**src/rtl/perceptron_trainer_pkg.sv**
```systemverilog
// Shared fixed-point format, saturation limits and controller state encoding
// for the perceptron training sequencer.
package perceptron_pkg;
   localparam int FP_INTEGER_WIDTH = 4;
   localparam int FP_FRACT_WIDTH   = 12;
   localparam int FP_WIDTH         = FP_INTEGER_WIDTH + FP_FRACT_WIDTH;
   localparam int LR_SHIFT         = 4;
   localparam int DEF_NEUR_LATENCY = 2;
   localparam int DEF_MAX_EPOCHS   = 255;

   typedef logic signed [FP_WIDTH-1:0] fp_t;

   localparam fp_t SAT_MAX = {1'b0, {(FP_WIDTH-1){1'b1}}};
   localparam fp_t SAT_MIN = {1'b1, {(FP_WIDTH-1){1'b0}}};

   typedef enum logic [2:0] {
      ST_IDLE,
      ST_FETCH,
      ST_LOAD,
      ST_EVAL,
      ST_UPDATE,
      ST_EPOCH_END,
      ST_DONE
   } state_t;

   // Clamp a one-bit-wider sum back into fp_t; overflow shows as differing top bits.
   function automatic fp_t sat_fp(input logic [FP_WIDTH:0] v);
      if (v[FP_WIDTH] != v[FP_WIDTH-1])
         return v[FP_WIDTH] ? SAT_MIN : SAT_MAX;
      return v[FP_WIDTH-1:0];
   endfunction
endpackage

```
**src/rtl/perceptron_trainer_if.sv**
```systemverilog
// Bundle of control, status, sample-RAM and perceptron signals around the trainer.
interface perceptron_trainer_if;
   import perceptron_pkg::*;

   logic       start;
   logic       abort;
   logic [7:0] n_samples;
   logic       busy;
   logic       done;
   logic       converged;
   logic [7:0] epochs;
   logic [7:0] errors_last;
   logic [7:0] sample_addr;
   logic       sample_rd;
   fp_t        sample_x1;
   fp_t        sample_x2;
   logic       sample_target;
   fp_t        neur_IN1;
   fp_t        neur_IN2;
   logic       neur_IN_ld;
   fp_t        neur_result;
   fp_t        neur_weight1;
   fp_t        neur_weight2;
   fp_t        neur_weight1_new;
   fp_t        neur_weight2_new;
   logic       neur_weight_ld;

   // slave: the trainer itself; master: controller, sample RAM and perceptron side.
   modport slave (
      input  start, abort, n_samples, sample_x1, sample_x2, sample_target,
             neur_result, neur_weight1, neur_weight2,
      output busy, done, converged, epochs, errors_last, sample_addr, sample_rd,
             neur_IN1, neur_IN2, neur_IN_ld, neur_weight1_new, neur_weight2_new,
             neur_weight_ld
   );

   modport master (
      output start, abort, n_samples, sample_x1, sample_x2, sample_target,
             neur_result, neur_weight1, neur_weight2,
      input  busy, done, converged, epochs, errors_last, sample_addr, sample_rd,
             neur_IN1, neur_IN2, neur_IN_ld, neur_weight1_new, neur_weight2_new,
             neur_weight_ld
   );
endinterface

```
**src/rtl/perceptron_trainer_weight_update.sv**
```systemverilog
// One weight of the perceptron rule: w +/- (x >>> LR_SHIFT), saturated to fp_t.
module perceptron_weight_update
   import perceptron_pkg::*;
(
   input  fp_t  w_i,
   input  fp_t  x_i,
   input  logic sub_i,
   output fp_t  w_new_o
);
   logic [FP_WIDTH:0] w_ext;
   logic [FP_WIDTH:0] step_ext;
   logic [FP_WIDTH:0] sum;
   fp_t               step;

   always_comb begin
      step     = x_i >>> LR_SHIFT;
      w_ext    = {w_i[FP_WIDTH-1], w_i};
      step_ext = {step[FP_WIDTH-1], step};
      sum      = sub_i ? (w_ext - step_ext) : (w_ext + step_ext);
      w_new_o  = sat_fp(sum);
   end
endmodule

```
**src/rtl/perceptron_trainer.sv**
```systemverilog
// Epoch/sample sequencer that trains a two-input perceptron with the classic
// perceptron rule, stopping on a zero-error epoch or the epoch limit.
module perceptron_trainer
   import perceptron_pkg::*;
#(
   parameter int MAX_EPOCHS   = DEF_MAX_EPOCHS,
   parameter int NEUR_LATENCY = DEF_NEUR_LATENCY
)(
   input  logic               clk,
   input  logic               rst_n,
   perceptron_trainer_if.slave bus
);
   state_t     state_q, state_d;
   logic [7:0] n_q, n_d;
   logic [7:0] addr_q, addr_d;
   logic [7:0] epochs_q, epochs_d;
   logic [7:0] err_cnt_q, err_cnt_d;
   logic [7:0] errors_last_q, errors_last_d;
   logic [7:0] lat_q, lat_d;
   logic       converged_q, converged_d;
   fp_t        x1_q, x1_d, x2_q, x2_d, result_q, result_d;
   logic       tgt_q, tgt_d;
   logic       rd, in_ld, w_ld, mispredict;

   assign mispredict = tgt_q != (result_q > fp_t'(0));

   always_ff @(posedge clk or negedge rst_n) begin
      if (!rst_n) begin
         state_q       <= ST_IDLE;
         n_q           <= '0;
         addr_q        <= '0;
         epochs_q      <= '0;
         err_cnt_q     <= '0;
         errors_last_q <= '0;
         lat_q         <= '0;
         converged_q   <= 1'b0;
         x1_q          <= '0;
         x2_q          <= '0;
         tgt_q         <= 1'b0;
         result_q      <= '0;
      end else begin
         state_q       <= state_d;
         n_q           <= n_d;
         addr_q        <= addr_d;
         epochs_q      <= epochs_d;
         err_cnt_q     <= err_cnt_d;
         errors_last_q <= errors_last_d;
         lat_q         <= lat_d;
         converged_q   <= converged_d;
         x1_q          <= x1_d;
         x2_q          <= x2_d;
         tgt_q         <= tgt_d;
         result_q      <= result_d;
      end
   end

   always_comb begin
      state_d       = state_q;
      n_d           = n_q;
      addr_d        = addr_q;
      epochs_d      = epochs_q;
      err_cnt_d     = err_cnt_q;
      errors_last_d = errors_last_q;
      lat_d         = lat_q;
      converged_d   = converged_q;
      x1_d          = x1_q;
      x2_d          = x2_q;
      tgt_d         = tgt_q;
      result_d      = result_q;
      rd            = 1'b0;
      in_ld         = 1'b0;
      w_ld          = 1'b0;

      unique case (state_q)
         ST_IDLE: begin
            if (bus.start && !bus.abort) begin
               epochs_d    = '0;
               converged_d = (bus.n_samples == 8'd0);
               if (bus.n_samples == 8'd0) begin
                  state_d = ST_DONE;
               end else begin
                  n_d       = bus.n_samples;
                  err_cnt_d = '0;
                  addr_d    = '0;
                  state_d   = ST_FETCH;
               end
            end
         end
         ST_FETCH: begin
            rd      = 1'b1;
            state_d = ST_LOAD;
         end
         ST_LOAD: begin
            x1_d    = bus.sample_x1;
            x2_d    = bus.sample_x2;
            tgt_d   = bus.sample_target;
            in_ld   = 1'b1;
            lat_d   = '0;
            state_d = ST_EVAL;
         end
         ST_EVAL: begin
            if (lat_q == 8'(NEUR_LATENCY - 1)) begin
               result_d = bus.neur_result;
               state_d  = ST_UPDATE;
            end else begin
               lat_d = lat_q + 8'd1;
            end
         end
         ST_UPDATE: begin
            if (mispredict) begin
               w_ld = 1'b1;
               if (err_cnt_q != 8'hFF)
                  err_cnt_d = err_cnt_q + 8'd1;
            end
            if (addr_q == n_q - 8'd1) begin
               state_d = ST_EPOCH_END;
            end else begin
               addr_d  = addr_q + 8'd1;
               state_d = ST_FETCH;
            end
         end
         ST_EPOCH_END: begin
            epochs_d      = epochs_q + 8'd1;
            errors_last_d = err_cnt_q;
            if (err_cnt_q == 8'd0) begin
               converged_d = 1'b1;
               state_d     = ST_DONE;
            end else if (epochs_q + 8'd1 == 8'(MAX_EPOCHS)) begin
               converged_d = 1'b0;
               state_d     = ST_DONE;
            end else begin
               err_cnt_d = '0;
               addr_d    = '0;
               state_d   = ST_FETCH;
            end
         end
         ST_DONE: state_d = ST_IDLE;
         default: state_d = ST_IDLE;
      endcase

      // Abort overrides whatever the state wanted, including a pending weight write.
      if (bus.abort && state_q != ST_IDLE) begin
         state_d       = ST_IDLE;
         converged_d   = 1'b0;
         epochs_d      = epochs_q;
         errors_last_d = errors_last_q;
         rd            = 1'b0;
         in_ld         = 1'b0;
         w_ld          = 1'b0;
      end
   end

   perceptron_weight_update u_w1 (
      .w_i     (bus.neur_weight1),
      .x_i     (x1_q),
      .sub_i   (!tgt_q),
      .w_new_o (bus.neur_weight1_new)
   );

   perceptron_weight_update u_w2 (
      .w_i     (bus.neur_weight2),
      .x_i     (x2_q),
      .sub_i   (!tgt_q),
      .w_new_o (bus.neur_weight2_new)
   );

   assign bus.busy           = (state_q != ST_IDLE) && (state_q != ST_DONE);
   assign bus.done           = (state_q == ST_DONE) && !bus.abort;
   assign bus.converged      = converged_q;
   assign bus.epochs         = epochs_q;
   assign bus.errors_last    = errors_last_q;
   assign bus.sample_addr    = addr_q;
   assign bus.sample_rd      = rd;
   assign bus.neur_IN1       = (state_q == ST_LOAD) ? bus.sample_x1 : x1_q;
   assign bus.neur_IN2       = (state_q == ST_LOAD) ? bus.sample_x2 : x2_q;
   assign bus.neur_IN_ld     = in_ld;
   assign bus.neur_weight_ld = w_ld;
endmodule
```
**src/flat_wrapper.sv**
```systemverilog
// flat-port wrapper written by rule: the top's interface ports become plain ports
module perceptron_trainer_flat import perceptron_pkg::*;
#(
   parameter int MAX_EPOCHS   = DEF_MAX_EPOCHS,
   parameter int NEUR_LATENCY = DEF_NEUR_LATENCY
)
  (clk, rst_n, bus_start, bus_abort, bus_n_samples, bus_sample_x1, bus_sample_x2, bus_sample_target, bus_neur_result, bus_neur_weight1, bus_neur_weight2, bus_busy, bus_done, bus_converged, bus_epochs, bus_errors_last, bus_sample_addr, bus_sample_rd, bus_neur_IN1, bus_neur_IN2, bus_neur_IN_ld, bus_neur_weight1_new, bus_neur_weight2_new, bus_neur_weight_ld);
  perceptron_trainer_if bus_i ();
  input  logic clk;
  input  logic rst_n;
  input wire logic [$bits(bus_i.start)-1:0] bus_start;
  input wire logic [$bits(bus_i.abort)-1:0] bus_abort;
  input wire logic [$bits(bus_i.n_samples)-1:0] bus_n_samples;
  input wire logic [$bits(bus_i.sample_x1)-1:0] bus_sample_x1;
  input wire logic [$bits(bus_i.sample_x2)-1:0] bus_sample_x2;
  input wire logic [$bits(bus_i.sample_target)-1:0] bus_sample_target;
  input wire logic [$bits(bus_i.neur_result)-1:0] bus_neur_result;
  input wire logic [$bits(bus_i.neur_weight1)-1:0] bus_neur_weight1;
  input wire logic [$bits(bus_i.neur_weight2)-1:0] bus_neur_weight2;
  output wire logic [$bits(bus_i.busy)-1:0] bus_busy;
  output wire logic [$bits(bus_i.done)-1:0] bus_done;
  output wire logic [$bits(bus_i.converged)-1:0] bus_converged;
  output wire logic [$bits(bus_i.epochs)-1:0] bus_epochs;
  output wire logic [$bits(bus_i.errors_last)-1:0] bus_errors_last;
  output wire logic [$bits(bus_i.sample_addr)-1:0] bus_sample_addr;
  output wire logic [$bits(bus_i.sample_rd)-1:0] bus_sample_rd;
  output wire logic [$bits(bus_i.neur_IN1)-1:0] bus_neur_IN1;
  output wire logic [$bits(bus_i.neur_IN2)-1:0] bus_neur_IN2;
  output wire logic [$bits(bus_i.neur_IN_ld)-1:0] bus_neur_IN_ld;
  output wire logic [$bits(bus_i.neur_weight1_new)-1:0] bus_neur_weight1_new;
  output wire logic [$bits(bus_i.neur_weight2_new)-1:0] bus_neur_weight2_new;
  output wire logic [$bits(bus_i.neur_weight_ld)-1:0] bus_neur_weight_ld;
  assign bus_i.start = bus_start;
  assign bus_i.abort = bus_abort;
  assign bus_i.n_samples = bus_n_samples;
  assign bus_i.sample_x1 = bus_sample_x1;
  assign bus_i.sample_x2 = bus_sample_x2;
  assign bus_i.sample_target = bus_sample_target;
  assign bus_i.neur_result = bus_neur_result;
  assign bus_i.neur_weight1 = bus_neur_weight1;
  assign bus_i.neur_weight2 = bus_neur_weight2;
  assign bus_busy = bus_i.busy;
  assign bus_done = bus_i.done;
  assign bus_converged = bus_i.converged;
  assign bus_epochs = bus_i.epochs;
  assign bus_errors_last = bus_i.errors_last;
  assign bus_sample_addr = bus_i.sample_addr;
  assign bus_sample_rd = bus_i.sample_rd;
  assign bus_neur_IN1 = bus_i.neur_IN1;
  assign bus_neur_IN2 = bus_i.neur_IN2;
  assign bus_neur_IN_ld = bus_i.neur_IN_ld;
  assign bus_neur_weight1_new = bus_i.neur_weight1_new;
  assign bus_neur_weight2_new = bus_i.neur_weight2_new;
  assign bus_neur_weight_ld = bus_i.neur_weight_ld;
  perceptron_trainer #(.MAX_EPOCHS(MAX_EPOCHS), .NEUR_LATENCY(NEUR_LATENCY)) u_core (.clk(clk), .rst_n(rst_n), .bus(bus_i));
endmodule
```
**config.mk**
```make
export PLATFORM = asap7
export DESIGN_NAME = perceptron_trainer_flat
export DESIGN_NICKNAME = d
export VERILOG_FILES = /design/src/rtl/perceptron_trainer_pkg.sv /design/src/rtl/perceptron_trainer_if.sv /design/src/rtl/perceptron_trainer_weight_update.sv /design/src/rtl/perceptron_trainer.sv /design/src/flat_wrapper.sv
export SDC_FILE = /design/constraint.sdc
export NUM_CORES = 1
export LEC_CHECK = 0
export BUFFER_PORTS_ARGS = -buffer_cell BUFx4_ASAP7_75t_R
export CAP_MARGIN = 20
export CORE_UTILIZATION = 57
export CORNER = TC
export DETAILED_ROUTE_END_ITERATION = 6
export GPL_TIMING_DRIVEN = 0
export PLACE_DENSITY_LB_ADDON = 0.2
export SLEW_MARGIN = 20
export SYNTH_ARGS = -nofsm -noshare
export SYNTH_HDL_FRONTEND = slang
export SYNTH_SLANG_ARGS = --single-unit
```
**constraint.sdc**
```tcl
# times in ps, capacitances in fF
create_clock -name clk -period 738 [get_ports clk]
set_clock_uncertainty 15 [all_clocks]
set_input_delay 73.8 -clock clk [delete_from_list [all_inputs] [get_ports clk]]
set_output_delay 73.8 -clock clk [all_outputs]
set_load 3 [all_outputs]
```
### After elaboration in Yosys (flattened, before gate mapping)

Cells that the tools add are included.

* register bits: 101
* bits in latches: 0
* bits in writable memories: 0
* ROM bits: 0
* input port bits: 93
* output and inout bits: 94
* logic and storage cells: 116
* memories: 0

* $add $sub $neg: 9
* $mul: 0
* divide/modulo/power cells: 0
* order comparisons: 1
* equality and inequality tests: 25
* shift-type cells: 0
* mux-type cells: 45
* bitwise logic cells: 2
* reductions and logical operators: 22

Operator list (count)
* $mux 16: 8
* $mux 8: 9
* $pmux 8 s3: 2
* $add 16x12->17: 2
* $mux 17: 2
* $sub 16x12->17: 2
* $add 8x1->8 const B: 4
* $pmux 8 s2: 2
* $mux 3: 7
* $pmux 3 s6: 1
* $gt 16x1->1 const B: 1
* $logic_not 8->1: 2
* $mux 1: 13
* $ne 2x2->1 const B: 5
* $eq 3x3->1 const B: 3
* $reduce_and 3->1: 3
* $reduce_bool 3->1: 3
* $eq 8x1->1 const B: 1
* $eq 8x8->1: 1
* $eq 8x8->1 const B: 1
* $ne 8x8->1 const B: 1
* $reduce_and 2->1: 4
* $sub 8x1->8 const B: 1
* $reduce_and 7->1: 1
* 14 further kinds: 25

### Depth between registers and ports, before layout

* depth after elaboration: 6
* mapped depth: 18
* mapped depth without buffers: 16

### By module

From an unflattened synthesis, not the netlist that was laid out.

* cell total of the unflattened synthesis: 1010
* area, all modules: 128.246 um^2

By module, submodules not included
* perceptron_trainer: instances 1, cells an instance 553, area an instance 78.324 um^2, sequential area each 38.287 um^2
* perceptron_weight_update at u_core.u_w2: instances 1, cells an instance 240, area an instance 26.492 um^2, sequential area each 0.000 um^2
* perceptron_weight_update at u_core.u_w1: instances 1, cells an instance 217, area an instance 23.430 um^2, sequential area each 0.000 um^2

### Worst setup path before layout

No wires, ideal clock.

* path type: flip-flop to output port
* from: register u_core.tgt_q
* to: output port bus_neur_weight1_new[8]
* arrival: 622.6 ps
* data required time: 649.2 ps
* slack: 26.6 ps
* cell stages (with the launch flop): 17
* cells stage by stage: DFFASRHQNx1 INVx2 BUFx3 AO21x1 XOR2x2 XNOR2x2 OR4x1 INVx1 AOI221x1 OAI21x1 OA21x2 OAI21x1 FAx1 OR2x2 BUFx2 OA211x2 OR2x2

* longest elaborated chain between the ends: 4
* elaborated cells on any way between the ends: 6
* classes of those cells: eq/ne: 1; mux: 5

RTL lines
* start: declaration: RTL line perceptron_trainer.sv:22 `logic tgt_q, tgt_d;`
* start signal: assignment: RTL line perceptron_trainer.sv:52 `tgt_q <= tgt_d;`
* $mux 17 (*): RTL line perceptron_trainer_weight_update.sv:19 `sum = sub_i ? (w_ext - step_ext) : (w_ext + step_ext);`
* $mux 16 or $ne 1x1->1 (tied branches): RTL line perceptron_trainer_pkg.sv:29, perceptron_trainer_pkg.sv:28
* $mux 16 or $mux 1 (tied branches): RTL line perceptron_trainer_pkg.sv:28 `if (v[FP_WIDTH] != v[FP_WIDTH-1])`
* $mux 16 (*): RTL line perceptron_trainer_pkg.sv:30 `return v[FP_WIDTH-1:0];`
* end: declaration: RTL line flat_wrapper.sv:30 `output wire logic [$bits(bus_i.neur_weight1_new)-1:0] bus_neur_weight1_new;`

Mark *: on every way between the ends. The rest lies on a longest branch, timed or not. The select of a mux whose other input is x is not followed.

### Worst setup path in the final report

* from: register u_core.x1_q[5]
* to: output port bus_neur_weight1_new[14]

* longest elaborated chain between the ends: 5
* elaborated cells on any way between the ends: 8
* classes of those cells: add/sub: 2; eq/ne: 1; mux: 5

RTL lines
* start: declaration: RTL line perceptron_trainer.sv:21 `fp_t x1_q, x1_d, x2_q, x2_d, result_q, result_d;`
* start signal: assignment: RTL line perceptron_trainer.sv:37 `x1_q <= '0;`
* start signal: assignment: RTL line perceptron_trainer.sv:50 `x1_q <= x1_d;`
* $sub 16x12->17 or $add 16x12->17 (tied branches): RTL line perceptron_trainer_weight_update.sv:19
* $mux 17 (*): RTL line perceptron_trainer_weight_update.sv:19
* $mux 16 or $ne 1x1->1 (tied branches): RTL line perceptron_trainer_pkg.sv:29, perceptron_trainer_pkg.sv:28
* $mux 16 or $mux 1 (tied branches): RTL line perceptron_trainer_pkg.sv:28
* $mux 16 (*): RTL line perceptron_trainer_pkg.sv:30

Marks and branches as above.

==> flow_metrics.tcl <==
set metrics [dict create \
    status "finished clean" \
    cts.sinks 101 \
    synth_area_leader_cell "DFFASRHQNx1" \
    final_antenna_net_count 0 \
    stdcell_area_um2 149.1 \
    place_hpwl_mm 1.908 \
    wirelength_mm 2.496 \
    m3WireLength_mm 1.288 \
    critPathLaunchType "register" \
    drcViolationCount 0 \
    netlist_area_um2 114.2 \
    start_util_pct 57.70 \
    p_int_w 0.001102 \
    fmax_mhz 1355 \
    core_um2 197.9 \
    synthesis.instances 861 \
    cts_tree "done" \
    first_iter_violations 160 \
    synthAdderAreaFrac_pct 3.473 \
    switching_share_pct 41.36 \
    gp_congestion 0.5517 \
    wl_per_cell_um 1.895 \
    async_flop_share_pct 100.0 \
    drtPass1Iterations 4 \
    tns_ps 0 \
    synth_area_per_cell_um2 0.1326 \
    synthXorXnorAreaFrac_pct 11.61 \
    die_h_um 16.15 \
    p_comb_share_pct 80.7 \
    clockBufferDepth 2 \
    worstMarginPinSlew_ps 77.92 \
    final_common_cell "BUFx4" \
    fp.dieArea_um2 260.9 \
    cts_htree_levels 3 \
    drv_cap 0 \
    grt_max_degree 102 \
    yosys.area.top_type_share_pct 33.53 \
    grt_use_total_pct 11.39 \
    finalPower_w 0.001880 \
    ys_seq_area_share_pct 33.53 \
    slew_viol_final 0 \
    pwr-share-clk_pct 5.2 \
    vias 9073 \
    synth.distinct_cells 43 \
    port_buffers 183 \
    path_clk_slew_ps 35 \
    synth-compound-area-share_pct 20.80 \
    fin_crit_sh_pct 100.0 \
    dpl_cell_area_um2 140.3 \
    yosysWarnings 1 \
    synth_seq_cells 101 \
    crit_arrival_ps 649 \
    ys.flop_type "DFFASRHQNx1" \
    min_path_type "input port to register" \
    synth_comb_area_leader "simple AND/OR/NAND/NOR gates" \
    fp-row-count 52 \
    io_pins 187 \
    ir_drop_uv 6740 \
    crit_chain "BUFx3 -> AND5x2 -> AO21x1 -> XOR2x2 -> XNOR2x2 -> OR4x1 -> INVx1 -> AOI221x1 -> OAI21x1 -> OA21x2 -> OAI21x1 -> FAx1 -> OR2x2 -> BUFx6f -> NAND2x1 -> AO21x1 -> AOI21x1 -> OR3x1 -> BUFx6f" \
    setup_viol 0 \
    synthSimpleGateAreaFrac_pct 24.86 \
    cts_made_buffers 9 \
    critical_path_class "register to primary output" \
    critPathMaxFanout 4 \
    m2Wirelength_um 855 \
    area_growth_pct 30.54 \
    num_antenna_cells 0 \
    relSlewSlack_pct 75.65 \
    nNetsFinal 1305 \
    grt_pass1_wl_mm 3.984 \
    seq_power_share_pct 14.1 \
    p_leak_nw 118.0 \
    final-hold-violation-count 0 \
    wl_m4_um 251 \
    synthTopCellsByArea "DFFASRHQNx1 34%, XNOR2x2 8.0%, OA21x2 6.5%" \
    slowest_delay_ps 66 \
    fp.dieW_um 16.15 \
    routed_via_density 6.889 \
    powerDensity_nw_per_um2 12610 \
    grt_overflow 0 \
    grt_setup_unrepaired "true" \
    layout_common_cells "188 x BUFx4, 101 x DFFASRHQNx1, 101 x TIEHIx1" \
    cp_slowest_cell "DFFASRHQNx1" \
    period_needed_ps 738.0 \
    critPathRequiredTime_ps 649 \
    p_switching_w 0.0007776 \
    first_global_vias 8354 \
    root_buffer "BUFx4" \
    insertion_delay_ps 69 \
    dr.max_layer_used "M5" \
    drive_gt1_share_pct 45.34 \
    crit_path_end_kind "primary output" \
]
## cell usage after synthesis (24+ instances only)
library cell    n
OA21x2         73
XNOR2x2        57
MAJx2          24
DFFASRHQNx1   101
OR3x1          39
NOR2x1         54
BUFx2          34
AND3x1         52
AND2x2         34
AO21x1         84
NAND2x1        72
INVx1          77
## metrics by stage
step           cells  utilization, %  setup WS, ps  hold WS [ps]
6_report        1317           75.32      0.002831         11.46
5_1_grt         1317           75.32        -19.10         8.400
4_1_cts         1298           73.95         2.384         12.24
3_5_place_dp    1248           70.88        -42.25         51.96
3_3_place_gp    1248           70.88        -40.61         51.53
2_1_floorplan    961               -         26.65         37.64
## area by class of cell
| type | count | area [µm²] |
|---|---|---|
| Multi-Input combinational cell | 641 | 69.65 |
| Fill cell | 1063 | 48.83 |
| Sequential cell | 101 | 38.29 |
| Timing Repair Buffer | 238 | 24.61 |
| Tie cell | 101 | 4.418 |
| Inverter | 78 | 3.455 |
| Buffer | 38 | 3.135 |
| Tap cell | 104 | 3.033 |
| Clock buffer | 11 | 1.327 |
| Clock inverter | 5 | 1.137 |
## flip-flops by register name (all words and copies together) (netlist names), 3 cells and up
signal,count
u_core.result_q,16
u_core.state_q,3
u_core.err_cnt_q,8
u_core.bus.sample_addr,8
u_core.x2_q,16
u_core.n_q,8
u_core.bus.errors_last,8
u_core.lat_q,8
u_core.bus.epochs,8
u_core.x1_q,16
## logic make-up after synthesis
group,count (synthesis)
AND/OR/NAND/NOR,308
AO/OA/AOI/OAI,223
buffers and inverters,118
flip-flops,101
XOR/XNOR,82
adder cells (fa/ha/maj),28
other,1
## layer usage
metal / vias to the layer above / GRT usage, %
M6: 0 / 0
M3: 553 / 24.35
M4: 118 / 2.420
M5: 0 / 3.165
M2: 4906 / 25.38
M1: 3496 / -
M7: - / 0
## path summary, 6_finish.rpt
kind / endpoint / cells after the start / startpoint / slack [ps]
worst min-delay path: u_core.result_q[13] / 2 / bus_neur_result[13] / 11
worst max-delay path: bus_neur_weight1_new[14] / 19 / u_core.x1_q[5] / 0.003
min in group asynchronous: u_core.result_q[8] / 3 / rst_n / 16
max in group asynchronous: u_core.x2_q[13] / 4 / rst_n / 618
worst max register to register: u_core.bus.sample_addr[4] / 10 / u_core.bus.epochs[5] / 298
worst min register to register: u_core.x1_q[1] / 2 / u_core.x1_q[1] / 50
## critical path, delay by kind of cell (launching register included)
family,cells,cell delay (ps)
AO/OA/AOI/OAI,7,153
XOR/XNOR,2,76
adder cells (fa/ha/maj),1,59
buffers and inverters,4,77
flip-flops,1,66
AND/OR/NAND/NOR,5,148
## power by group through the flow
stage	clock network [W]	logic, W	registers, W
floorplan	0	0.00103	0.000268
global placement	0	0.00135	0.000276
detailed placement	0	0.00137	0.000276
CTS	0.0000988	0.00147	0.000265
global route	0.000104	0.00157	0.000269
finish	0.0000985	0.00152	0.000265
## repair_timing
action | in CTS | in global routing
setup buffers | 34 | 16
cloned | 0 | 0
pin swaps | 15 | 27
hold buffers | 0 | 3
hold endpoints to repair | 0 | 10
gates resized for setup | 15 | 17
setup endpoints to repair | 25 | 22
(Power assumes the default switching activity.)
